--- src/rtl/d_ledpwm_pkg.sv ---
// Field layout, reset value and the byte-masked write helper for the LED PWM CTRL register.
package d_ledpwm_pkg;

   localparam int DUTY_LSB  = 0;
   localparam int DUTY_W    = 8;
   localparam int PRESC_LSB = 8;
   localparam int PRESC_W   = 8;
   localparam int BHALF_LSB = 16;
   localparam int BHALF_W   = 8;
   localparam int BLINK_BIT = 24;
   localparam int EN_BIT    = 25;
   localparam int PHASE_BIT = 26;

   localparam logic [31:0] CTRL_RST     = 32'h0200_00FF;
   localparam logic [31:0] CTRL_RO_MASK = 32'hFC00_0000;

   // Bytes without their enable keep the current value; read-only bits never store anything.
   function automatic logic [31:0] ctrl_merge(input logic [31:0] cur,
                                              input logic [31:0] wd,
                                              input logic [3:0]  be);
      logic [31:0] m;
      m = {{8{be[3]}}, {8{be[2]}}, {8{be[1]}}, {8{be[0]}}};
      return ((wd & m) | (cur & ~m)) & ~CTRL_RO_MASK;
   endfunction

endpackage

--- src/rtl/d_ledpwm_timebase.sv ---
// PWM timebase: prescaler, 8-bit period counter and the period-start pulse.
module d_ledpwm_timebase
   import d_ledpwm_pkg::*;
(
   input  logic               clk_i,
   input  logic               rst_i,
   input  logic [PRESC_W-1:0] presc,
   input  logic               en,
   output logic [7:0]         cnt,
   output logic               pstart
);

   logic [PRESC_W-1:0] pcnt;
   logic               restart;
   logic               tick;

   // >= rather than == so that lowering presc below pcnt ticks immediately.
   assign tick   = (pcnt >= presc);
   assign pstart = en & (restart | (tick & (cnt == 8'hFF)));

   always_ff @(posedge clk_i) begin
      if (rst_i || !en) begin
         pcnt    <= '0;
         cnt     <= '0;
         restart <= 1'b1;
      end else if (pstart) begin
         pcnt    <= '0;
         cnt     <= '0;
         restart <= 1'b0;
      end else if (tick) begin
         pcnt    <= '0;
         cnt     <= cnt + 8'd1;
      end else begin
         pcnt    <= pcnt + 1'b1;
      end
   end

endmodule

--- src/rtl/d_ledpwm.sv ---
// LED driver: CTRL register, period-start shadows of pattern/duty, blink phase and the registered LED drive.
module d_ledpwm
   import d_ledpwm_pkg::*;
(
   input  logic        clk_i,
   input  logic        rst_i,
   input  logic [31:0] pattern_i,
   input  logic        we_i,
   input  logic        be0_i,
   input  logic        be1_i,
   input  logic        be2_i,
   input  logic        be3_i,
   input  logic [31:0] din_i,
   output logic [31:0] drd_o,
   output logic [31:0] led_o,
   output logic        pstart_o
);

   logic [31:0]        ctrl;
   logic [3:0]         be;
   logic [DUTY_W-1:0]  duty;
   logic [PRESC_W-1:0] presc;
   logic [BHALF_W-1:0] bhalf;
   logic               blink_en;
   logic               en;

   logic [31:0]        spat;
   logic [DUTY_W-1:0]  sduty;
   logic [BHALF_W-1:0] bcnt;
   logic               phase;
   logic [7:0]         cnt;
   logic               pstart;
   logic               on;

   assign be       = {be3_i, be2_i, be1_i, be0_i};
   assign duty     = ctrl[DUTY_LSB  +: DUTY_W];
   assign presc    = ctrl[PRESC_LSB +: PRESC_W];
   assign bhalf    = ctrl[BHALF_LSB +: BHALF_W];
   assign blink_en = ctrl[BLINK_BIT];
   assign en       = ctrl[EN_BIT];

   // The phase status bit reads 0 while blinking is off, so idle readback equals the stored value.
   assign drd_o = (ctrl & ~CTRL_RO_MASK) | ({31'b0, phase & blink_en} << PHASE_BIT);

   always_ff @(posedge clk_i) begin
      if (rst_i) begin
         ctrl <= CTRL_RST;
      end else if (we_i) begin
         ctrl <= ctrl_merge(ctrl, din_i, be);
      end
   end

   d_ledpwm_timebase u_timebase (
      .clk_i  (clk_i),
      .rst_i  (rst_i),
      .presc  (presc),
      .en     (en),
      .cnt    (cnt),
      .pstart (pstart)
   );

   assign on = (sduty == 8'hFF) | (cnt < sduty);

   // Period-start shadows, blink phase and output stage
   always_ff @(posedge clk_i) begin
      if (rst_i) begin
         spat     <= '0;
         sduty    <= '0;
         bcnt     <= '0;
         phase    <= 1'b1;
         led_o    <= '0;
         pstart_o <= 1'b0;
      end else begin
         pstart_o <= pstart;
         led_o    <= en ? (spat & {32{on & phase}}) : '0;
         if (pstart) begin
            spat  <= pattern_i;
            sduty <= duty;
         end
         if (!en || !blink_en) begin
            phase <= 1'b1;
            bcnt  <= '0;
         end else if (pstart) begin
            if (bcnt == bhalf) begin
               phase <= ~phase;
               bcnt  <= '0;
            end else begin
               bcnt  <= bcnt + 1'b1;
            end
         end
      end
   end

endmodule

--- config.mk ---
export PLATFORM = asap7
export DESIGN_NAME = d_ledpwm
export DESIGN_NICKNAME = d
export VERILOG_FILES = /design/src/rtl/d_ledpwm_pkg.sv /design/src/rtl/d_ledpwm_timebase.sv /design/src/rtl/d_ledpwm.sv
export SDC_FILE = /design/constraint.sdc
export NUM_CORES = 1
export LEC_CHECK = 0
export BUFFER_PORTS_ARGS = -buffer_cell BUFx2_ASAP7_75t_R
export CAP_MARGIN = 0
export CORE_MARGIN = 1
export CORE_UTILIZATION = 51
export CORNER = TC
export DETAILED_ROUTE_END_ITERATION = 7
export HOLD_SLACK_MARGIN = 8.0
export PLACE_DENSITY = 0.87
export SKIP_CTS_REPAIR_TIMING = 1
export SLEW_MARGIN = 40
export SYNTH_ARGS = -nofsm -noshare
export SYNTH_HDL_FRONTEND = slang
export SYNTH_SLANG_ARGS = --single-unit
--- constraint.sdc ---
# times in ps, capacitances in fF
create_clock -name clk_i -period 470 [get_ports clk_i]
set_clock_uncertainty 5 [all_clocks]
set_input_delay 47 -clock clk_i [delete_from_list [all_inputs] [get_ports clk_i]]
set_output_delay 47 -clock clk_i [all_outputs]
set_load 0.5 [all_outputs]
; Yosys cells after proc, flatten, opt, wreduce, memory -nomap -nowiden
; Index checks and enable logic that the tools add are counted.
[word_totals]
in_bits = 71
wordCells = 42
out_inout_bits = 65
ff_bits = 125
[op_classes]
muxes = 1
eq_ne = 3
n_addsub = 3
bitwise_logic = 14
magnitude_cmp = 2
reduce_logical = 9
[op_table]
columns = operator, n
row1 = AND 26 bit, 2
row2 = AND 32 bit, 1
row3 = bitwise OR 26 x 27 -> 27 bit, 1
row4 = inverter 26 bit, 1
row5 = bitwise OR 26 bit, 1
row6 = adder 8 x 1 -> 8 bit (second input constant), 3
row7 = == test 8 bit (second input constant), 2
row8 = == test 8 bit, 1
row9 = greater-or-equal comparator 8 bit, 1
row10 = < comparator 8 bit, 1
row11 = 2-to-1 mux 8 bit, 1
row12 = OR reduction 2 bit, 3
row13 = AND 1 bit, 4
row14 = OR reduction 3 bit, 1
row15 = logical NOT 1 bit, 2
row16 = logical OR 1 bit, 2
row17 = inverter 1 bit, 2
row18 = bitwise OR 1 bit, 2
row19 = AND reduction 2 bit, 1

; Logic depth before layout (Yosys ltp)
; Gate-level depths: netlist of run 1.
[depth]
depth_word = 5
depth_mapped = 11
ltp_nobuf = 8

; By module
; From an unflattened synthesis of run 1, not the netlist that was laid out.
[hier_totals]
cells_unflattened = 619
hier_area_um2 = 81.575
[modules_own_cells]
columns = mod, seq_area_each_um2, area_per_inst_um2, n_inst, cells_per_inst
row1 = d_ledpwm, 31.493, 68.686, 1, 524
row2 = d_ledpwm_timebase, 4.957, 12.889, 1, 95

; Worst setup path before layout of run 1
; No wires, ideal clock.
[synth_timing]
kind = reg-to-reg
from = register u_timebase.pcnt[0]
to = register spat[22]
path_stages_with_launch = 11
setup_time_ps = 20.1
path_slack_ps = 117.6
t_required_ps = 444.9
n_path_buf = 3
period_less_slack_ps = 352.4
arrival_time_ps = 327.3
path_cell_list = DFFHQNx1 > OA211x2 > OA22x2 > MAJx2 > OA211x2 > BUFx6f > OA21x2 > BUFx6f > BUFx3 > OAI21x1 > OA211x2
[synth_via]
elab_chain_len = 4
[synth_lines]
columns = item, line_no
row1 = "start, declared", d_ledpwm_timebase.sv:13  ; logic [PRESC_W-1:0] pcnt;
row2 = "start signal, assigned", d_ledpwm_timebase.sv:34  ; pcnt <= pcnt + 1'b1;
row3 = greater-or-equal comparator 8 bit, d_ledpwm_timebase.sv:18  ; assign tick = (pcnt >= presc);
row4 = AND 1 bit, d_ledpwm_timebase.sv:19  ; assign pstart = en & (restart | (tick & (cnt == 8'hFF)));
row5 = bitwise OR 1 bit, d_ledpwm_timebase.sv:19
row6 = AND 1 bit, d_ledpwm_timebase.sv:19
row7 = "end signal, assigned", d_ledpwm.sv:77  ; spat <= pattern_i;
row8 = "end, declared", d_ledpwm.sv:27  ; logic [31:0] spat;
; No other way between the ends.
; A chain may end at the register's enable or synchronous reset.

; Worst setup path after layout of run 1
[layout_timing]
from = register u_timebase.pcnt[0]
to = register spat[19]
; The elaborated chain is that of the path after synthesis.

==> flow_summary.ini, run 1 <==
[status]
status = completed

[logic_synthesis]
netlist_instances = 538
yosysWarnings = 1
synthTopCellsByArea = DFFHQNx1 49%, OA211x2 11%, OAI21x1 7.5%
yosys.area.top_type = DFFHQNx1
synth-seq-area-share = 0.487
ys_seq_elements = 125
netlist_area_um2 = 74.8
synth_cell_type_count = 29
syn_area_per_cell_um2 = 0.139
netlist.area_leader.share = 0.487

[timing]
finalCriticalPeriod_ps = 421
fmax_mhz = 2380
drv_slew = 0
setup_viol = 0
relSlewSlack = 0.489
grt_setup_unrepaired = false
setup_tns_ps = 0
worstMarginPinSlew_ps = 163
final_hold_viol_count = 0
fin_hold_ws_ps = 16.0
finalCritPeriodShare = 0.895

[power_and_ir_drop]
ir_drop_v = 0.00300
p_per_area_nw_per_um2 = 8630
p_leak_nw = 87.3

[worst_setup_path]
cp_slowest_cell = DFFHQNx1
cp.buffers_inverters = 0
arrival_ps = 490
crit_path_max_incr_delay_ps = 67
start_kind = register
critPathMaxFanout = 41
path_cells = OA211x2, OA22x2, MAJx2, OA211x2, OAI21x1, NAND2x2, OA211x2
crit_required_ps = 539
crit_top_cell = OA211x2
path_class = register to register
end_kind = register
critPathTopFamily = compound AO/OA/AOI/OAI gates

[flow_run]
drv_cap = 0

[clock_tree]
cts_made_buffers = 17
clock-root-buffer = BUFx4
numClockSinks = 125
tritoncts = done
clk_pin_slew_ps = 15
clock_latency_ps = 83
cts_max_level = 4
clk_path_buf_depth = 2

[floorplanning]
rows = 44
die_h_um = 14.1
die_x_um = 14.1
core-area_um2 = 143
dieArea_um2 = 199
initial_core_util = 0.523
io_pins = 136

[detailed_routing]
first_iter_violations = 149
drc = 0
via_per_inst = 6.45
wl_per_cell_um = 1.78
firstDrtPassIters = 4
vias = 5573
wirelength_um = 1530
drtAntennaViolNets = 0

[grt]
grt_max_degree = 42
grt_pass1_wl_um = 2280
gr-total-overflow = 0
grt_pass1_vias = 4842
grt_usage = 0.0893

[final_layout]
syn2layout_area_growth_pct = 31.0
nNetsFinal = 834
layout.cells.non_filler = 864
drive_gt1_frac = 0.500
antenna_cells = 0

[placed_design]
port_buffers = 124
gp_congestion = 0.593
hpwlAfterDp_um = 1020
dp_cells = 723

[worst_hold_path]
hp-class = input pin to register
-- per-layer routing --
metal / vias up / GRT usage / wire [um]
M1: 2244 / - / -
M2: 2921 / 0.197 / 554
M3: 339 / 0.162 / 740
M4: 69 / 0.0467 / 179
M5: 0 / 0.0351 / 59
M6: 0 / 0 / 0
M7: - / 0 / 0
-- state kept, by name, summed over array words and instances, names as in the netlist, 8 cells and up --
signal	flops
u_timebase.pcnt	8
bcnt	8
led_o	32
spat	32
ctrl	26
u_timebase.cnt	8
sduty	8
-- cell type report --
| class | count | area, um^2 |
|---|---|---|
| inverters | 71 | 3.13 |
| multi-input cells | 304 | 32.0 |
| tie cells | 5 | 0.219 |
| flip-flops and latches | 125 | 36.5 |
| well taps | 88 | 2.57 |
| clock inverters | 5 | 0.394 |
| fillers | 649 | 45.1 |
| repair buffers | 239 | 17.6 |
| clock buffers | 27 | 5.63 |
-- cell usage after synthesis --
library cell	instances
OAI21x1	48
AO221x1	1
NAND2x1	39
XOR2x2	15
OR3x1	15
OA21x2	1
BUFx6f	3
TIELOx1	1
BUFx3	9
XNOR2x2	1
NOR2x1	36
AO22x1	3
INVx2	2
AND3x1	14
NAND2x2	1
DFFHQNx1	125
AO21x1	18
AOI211x1	1
AND2x2	7
INVx1	69
OR5x1	2
OA22x2	2
OR2x2	16
BUFx2	23
OA211x2	69
MAJx2	2
BUFx5	2
AOI22x1	1
OR4x1	12
-- kinds of logic after synthesis --
family	after synthesis	synth area share
AOI/OAI and AO/OA	144	0.220
and+or+nand+nor	142	0.170
DFF	125	0.487
buffers and inverters	108	0.0838
xor gates and xnor gates	16	0.0343
adders and majority gates	2	0.00351
other	1	0.000585
-- report_power, final --
| part | leakage (nW) | switching [mW] | total [mW] | internal, mW |
|---|---|---|---|---|
| Combinational | 50.4 | 0.0465 | 0.106 | 0.0594 |
| Sequential | 28.0 | 0.0152 | 0.355 | 0.340 |
| Clock | 8.88 | 0.131 | 0.384 | 0.253 |
-- cell usage in the layout (no fill, tap or decap), types with 2 or more instances in the layout --
cell	count
OAI21x1	48
OR2x2	16
OA211x2	69
OR4x1	12
DFFHQNx1	124
XOR2x2	15
AO22x1	3
MAJx2	2
AND2x2	7
NOR2x1	36
BUFx2	236
TIELOx1	5
OA22x2	2
OR5x1	2
BUFx10	19
INVx1	69
INVx2	2
AO21x1	18
NAND2x1	39
AND3x1	14
INVx3	4
BUFx3	5
OR3x1	15
BUFx24	3
-- per-stage QoR --
step                cell area (um^2)  total power, mW  worst slack (ps)  utilization
floorplan                       75.0            0.433               118            -
global placement                84.0            0.452              69.6        0.587
detailed placement              84.0            0.454              64.8        0.587
CTS                             90.0            0.831              58.2        0.629
global route                    98.0            0.865              38.5        0.685
finish                          98.0            0.845              49.2        0.685
-- worst reg2reg max path, delay by kind of cell (launching register included) --
kind | cells | stage delay, ps
compound gates | 5 | 244
fa+ha+maj | 1 | 28
simple gates | 1 | 69
flops | 1 | 67
-- final timing paths --
check	from	endpoint	slack, ps	cells past startpoint
worst min-delay path	rst_i	ctrl[0]$_SDFFE_PP1P_	16	3
worst max register to register	u_timebase.pcnt[0]$_SDFF_PP0_	spat[19]$_SDFFE_PP0P_	49	7
worst min register to register	spat[9]$_SDFFE_PP0P_	led_o[9]$_SDFF_PP0_	47	1
worst max-delay path	u_timebase.pcnt[0]$_SDFF_PP0_	spat[19]$_SDFFE_PP0P_	49	7
Note: power is estimated with default switching activity, not from simulation.
==> run 2: changes to the inputs <==
Settings changed: ABC_AREA set to 1, CORE_ASPECT_RATIO set to 0.75, PLACE_DENSITY 0.87 to 0.86.
==> run 2 against run 1 <==
Sequential share of layout area is 2.2 points lower. Flip-flop and latch count stayed put. Power is 3.2% higher. Non-clock buffer count is 1 higher. Global-route usage is 0.40 points lower. Final area is 6.3% higher. Wire length is 2.9% higher. Register-to-register slack better by 33 ps. Setup slack better by 33 ps. Combinational power is 12% higher. Clock power is 3% higher.
==> flow_summary.ini, run 2 <==
[timing]
finalCriticalPeriod_ps = 388
grt_setup_unrepaired = false
final_hold_viol_count = 0
fin_hold_ws_ps = 15.8
setup_viol = 0
relSlewSlack = 0.502
worstMarginPinSlew_ps = 159
setup_tns_ps = 0
finalCritPeriodShare = 0.825
drv_slew = 0
fmax_mhz = 2580

[logic_synthesis]
synth_most_common_cell = DFFHQNx1
synth-seq-area-share = 0.454
yosys.area.top_type = DFFHQNx1
async_reset_ff_frac = 0
synth_cell_type_count = 30
netlist_instances = 597
yosysWarnings = 1
synthTopCellsByArea = DFFHQNx1 45%, NOR2x1 8.6%, AOI21x1 8.0%
syn_area_per_cell_um2 = 0.134
netlist.area_leader.share = 0.454
ys.flop_type = DFFHQNx1
netlist_area_um2 = 80.3
ys_seq_elements = 125
synthTopCellsByCount = 125 x DFFHQNx1, 82 x INVx1, 79 x NOR2x1

[worst_setup_path]
start_kind = register
path_class = register to register
end_kind = register
arrival_ps = 454
crit_required_ps = 536
critPathMaxFanout = 47

[grt]
gr-total-overflow = 0
use_m4 = 0.0399
grt_use_m3 = 0.154
grtUsagem2 = 0.192
grt_pass1_vias = 5046
grt_pass1_wl_um = 2320
grt_usage = 0.0853
grt_max_degree = 48
gr-max-usage-layer = M2

[power_and_ir_drop]
p_leak_nw = 91.6
ir_drop_v = 0.00334
power.total_mw = 0.873
p_per_area_nw_per_um2 = 8380

[detailed_routing]
drtAntennaViolNets = 0
first_iter_violations = 80
wl_per_cell_um = 1.72
vias = 5713
via_per_inst = 6.22
firstDrtPassIters = 4
drc = 0
wirelength_um = 1580

[final_layout]
layout.cells.non_filler = 918
largestRegisters = led_o: 32 flops, spat: 32 flops, ctrl: 26 flops
mostFrequentLayoutCells = 234 x BUFx2, 125 x DFFHQNx1, 82 x INVx1
syn2layout_area_growth_pct = 29.7
drive_gt1_frac = 0.451
final_area_um2 = 104
nNetsFinal = 898
antenna_cells = 0
final_common_cell = BUFx2
fillers = 648

[worst_hold_path]
hp-class = input pin to register

[placed_design]
gp_congestion = 0.538
place_area_um2 = 89.4
hpwlAfterDp_um = 1080
dp_cells = 777
port_buffers = 124

[clock_tree]
clock-root-buffer = BUFx4
clk_pin_slew_ps = 16
numClockSinks = 125
clk_path_buf_depth = 2
clock_latency_ps = 83
cts_made_buffers = 17
cts_max_level = 4
tritoncts = done

[floorplanning]
initial_core_util = 0.529
die_h_um = 12.9
die_x_um = 16.5
rows = 39
io_pins = 136
dieArea_um2 = 212
core-area_um2 = 152

[flow_run]
drv_cap = 0

[status]
status = completed
## run 2: worst paths after layout
path / end / slack, ps / startpoint / cells after the start
worst max-delay path: bcnt[7]$_SDFFE_PP0P_ / 82 / ctrl[15]$_SDFFE_PP0P_ / 10
worst min-delay path: spat[11]$_SDFFE_PP0P_ / 16 / pattern_i[11] / 4
worst max register to register: bcnt[7]$_SDFFE_PP0P_ / 82 / ctrl[15]$_SDFFE_PP0P_ / 10
worst min register to register: led_o[2]$_SDFF_PP0_ / 47 / spat[2]$_SDFFE_PP0P_ / 1
## run 2: metal layers
layer | part of all wire | wire, um | up-vias
M7 | 0 | 0 | -
M6 | 0 | 0 | 0
M2 | 0.36 | 565 | 2958
M4 | 0.11 | 172 | 87
M1 | - | - | 2331
M5 | 0.047 | 74 | 0
M3 | 0.49 | 766 | 337
## run 2: through the flow
stage / utilization / setup WS (ps)
2_1_floorplan: - / 175
3_3_place_gp: 0.584 / 98.7
3_5_place_dp: 0.589 / 92.6
4_1_cts: 0.634 / 82.6
5_1_grt: 0.686 / 63.2
6_report: 0.686 / 82.2
## run 2: layout make-up
cell class                 count  area, um^2  share of cell area
sequential                   125        36.5               0.350
multi-input combinational    349        36.3               0.349
timing repair buffer         240        18.1               0.173
clock buffer                  22        5.19              0.0498
inverter                      89        4.01              0.0385
tap                           78        2.27              0.0218
clock inverter                10        1.63              0.0157
tie                            5       0.219             0.00210
## run 2: kinds of logic (layout without fill, tap and decap cells)
logic type	count (synthesis)	count (layout)	synth area share
compound gates	131	131	0.181
xor+xnor	29	29	0.0583
fa+ha+maj	2	2	0.00327
buf+inv	122	361	0.0933
flops	125	125	0.454
other cells	1	5	0.000545
simple gates	187	187	0.210
## run 2: power by group
group          leakage, nW  switching, mW  internal [mW]
clock network         9.19          0.146          0.248
logic                 54.5         0.0570         0.0618
registers             28.0         0.0172          0.343
## run 2: critical path, stage by stage (launching register included)
cell      delay (ps)
DFFHQNx1          71
XNOR2x1           32
NAND2x1           19
INVx1             13
AOI21x1           26
AOI21x1           25
OAI21x1           19
BUFx3             70
INVx2             49
NAND2x1           28
AOI21x1           13
==> run 3: changes to the inputs <==
Settings changed: ABC_AREA 1 to 0, PLACE_DENSITY 0.86 to 0.87.
Clock period 470 ps to 400 ps, I/O delays scaled along.
==> run 3 against run 2 <==
Die area fell by 5.9%. Non-clock buffer count is 10 higher. First-iteration DRC count is 34% higher. Final area fell by 5.3%. Critical endpoint is now spat[12]$_SDFFE_PP0P_.
==> flow_summary.ini, run 3 (synthesis results as in run 1) <==
[final_layout]
post-route-util = 0.690
antenna_cells = 0
mostFrequentLayoutCells = 244 x BUFx2, 124 x DFFHQNx1, 69 x INVx1, 69 x OA211x2, 48 x OAI21x1
fillers = 608
syn2layout_area_growth_pct = 31.8
largestRegisters = led_o: 32 flops, spat: 32 flops, ctrl: 26 flops
drive_gt1_frac = 0.507
nNetsFinal = 845
final_common_cell = BUFx2

[detailed_routing]
firstDrtPassIters = 4
wl_per_cell_um = 1.83
vias = 5634
drc = 0
drtAntennaViolNets = 0
dr_wl_m4_um = 179
wirelength_um = 1580
first_iter_violations = 107
m3_length_um = 740
wl_m2_um = 611
via_per_inst = 6.53

[timing]
fmax_mhz = 2610
fin_ws_ps = 16.2
final_hold_viol_count = 0
finalCriticalPeriod_ps = 384
grt_setup_unrepaired = false
setup_tns_ps = 0
setup_viol = 0
drv_slew = 0
worstMarginPinSlew_ps = 158
relSlewSlack = 0.507
finalCritPeriodShare = 0.959

[clock_tree]
numClockSinks = 125
clock_latency_ps = 83
tritoncts = done
cts_made_buffers = 17
clk_pin_slew_ps = 15
cts_max_level = 4
clk_path_buf_depth = 2
clock-root-buffer = BUFx4

[placed_design]
dp_slack_ps = 27.5
hpwlAfterDp_um = 1000
gp_congestion = 0.568
port_buffers = 124

[worst_setup_path]
crit_top_cell = OA211x2
critPathMaxFanout = 41
crit_required_ps = 470
path_cells = OA211x2, OA22x2, MAJx2, OA211x2, OAI21x1, NAND2x2, OA211x2
path_class = register to register
crit_path_max_incr_delay_ps = 67
cp_slowest_cell = DFFHQNx1
arrival_ps = 454
start_kind = register
end_kind = register

[floorplanning]
rows = 38
dieArea_um2 = 200
die_h_um = 12.5
initial_core_util = 0.523
core-area_um2 = 143
io_pins = 136
die_x_um = 16.0

[power_and_ir_drop]
p_per_area_nw_per_um2 = 10100
p_leak_nw = 88.6
ir_drop_v = 0.00436

[status]
status = completed

[grt]
grt_usage = 0.0883
grt_pass1_vias = 4817
gr-total-overflow = 0
grt_pass1_wl_um = 2270
grt_max_degree = 58

[worst_hold_path]
hp-class = input pin to register

[flow_run]
drv_cap = 0
==> run 3: cell types whose count changed in the layout (fill, tap and decap cells not counted), moves of 5 or more <==
cell     change
AND4x1       -5
AND2x2       -6
OR4x1        +9
AOI21x1     -55
OAI21x1     +37
XNOR2x2     -13
OA21x2      -38
NAND2x1     -15
OA211x2     +51
OR2x2       +16
INVx1       -13
NOR2x1      -43
AO21x1      +11
BUFx2       +10
==> run 3: final cells by class <==
cell class	count	area (um^2)	share of cell area
Sequential cell	125	36.5	0.370
Multi-Input combinational cell	304	32.0	0.325
Clock buffer	23	5.29	0.0537
Tie cell	5	0.219	0.00222
Timing Repair Buffer	250	18.5	0.188
Inverter	71	3.13	0.0318
Clock inverter	9	0.758	0.00769
Tap cell	76	2.22	0.0225
==> run 3: metrics by stage <==
stage,hold slack (ps),total power [mW],cells,cell area (um^2)
CTS,-18.7,0.978,743,89.8
detailed placement,52.3,0.535,711,83.8
floorplan,50.2,0.508,542,75.0
global route,9.47,1.02,863,98.6
global placement,51.9,0.533,711,83.8
finish,12.4,0.996,863,98.6
==> run 3: power by group <==
group / internal (mW) / switching (mW)
sequential: 0.399 / 0.0187
combinational: 0.0715 / 0.0551
clock: 0.291 / 0.161
total: 0.762 / 0.235
==> run 3: path summary, 6_finish.rpt <==
check             slack (ps)  cells after the start                     to                          start
setup / recovery          16                      7  spat[12]$_SDFFE_PP0P_  u_timebase.pcnt[0]$_SDFF_PP0_
hold reg to reg           47                      1   led_o[29]$_SDFF_PP0_          spat[29]$_SDFFE_PP0P_
hold / removal            12                      4   ctrl[6]$_SDFFE_PP1P_                       din_i[6]
setup reg to reg          16                      7  spat[12]$_SDFFE_PP0P_  u_timebase.pcnt[0]$_SDFF_PP0_
==> run 3: critical path: cells and delay by family, from the launching register on <==
family	cells	cell delay (ps)
AND/OR/NAND/NOR	1	47
flip-flops	1	67
adder cells (fa/ha/maj)	1	28
AO/OA/AOI/OAI	5	210
==> run 3: routing by layer <==
metal	vias to the layer above	track usage	part of all wire
M3	348	0.151	0.47
M6	0	0	0
M2	2968	0.207	0.39
M5	0	0.0299	0.030
M1	2266	-	-
M7	-	0	0
M4	52	0.0493	0.11
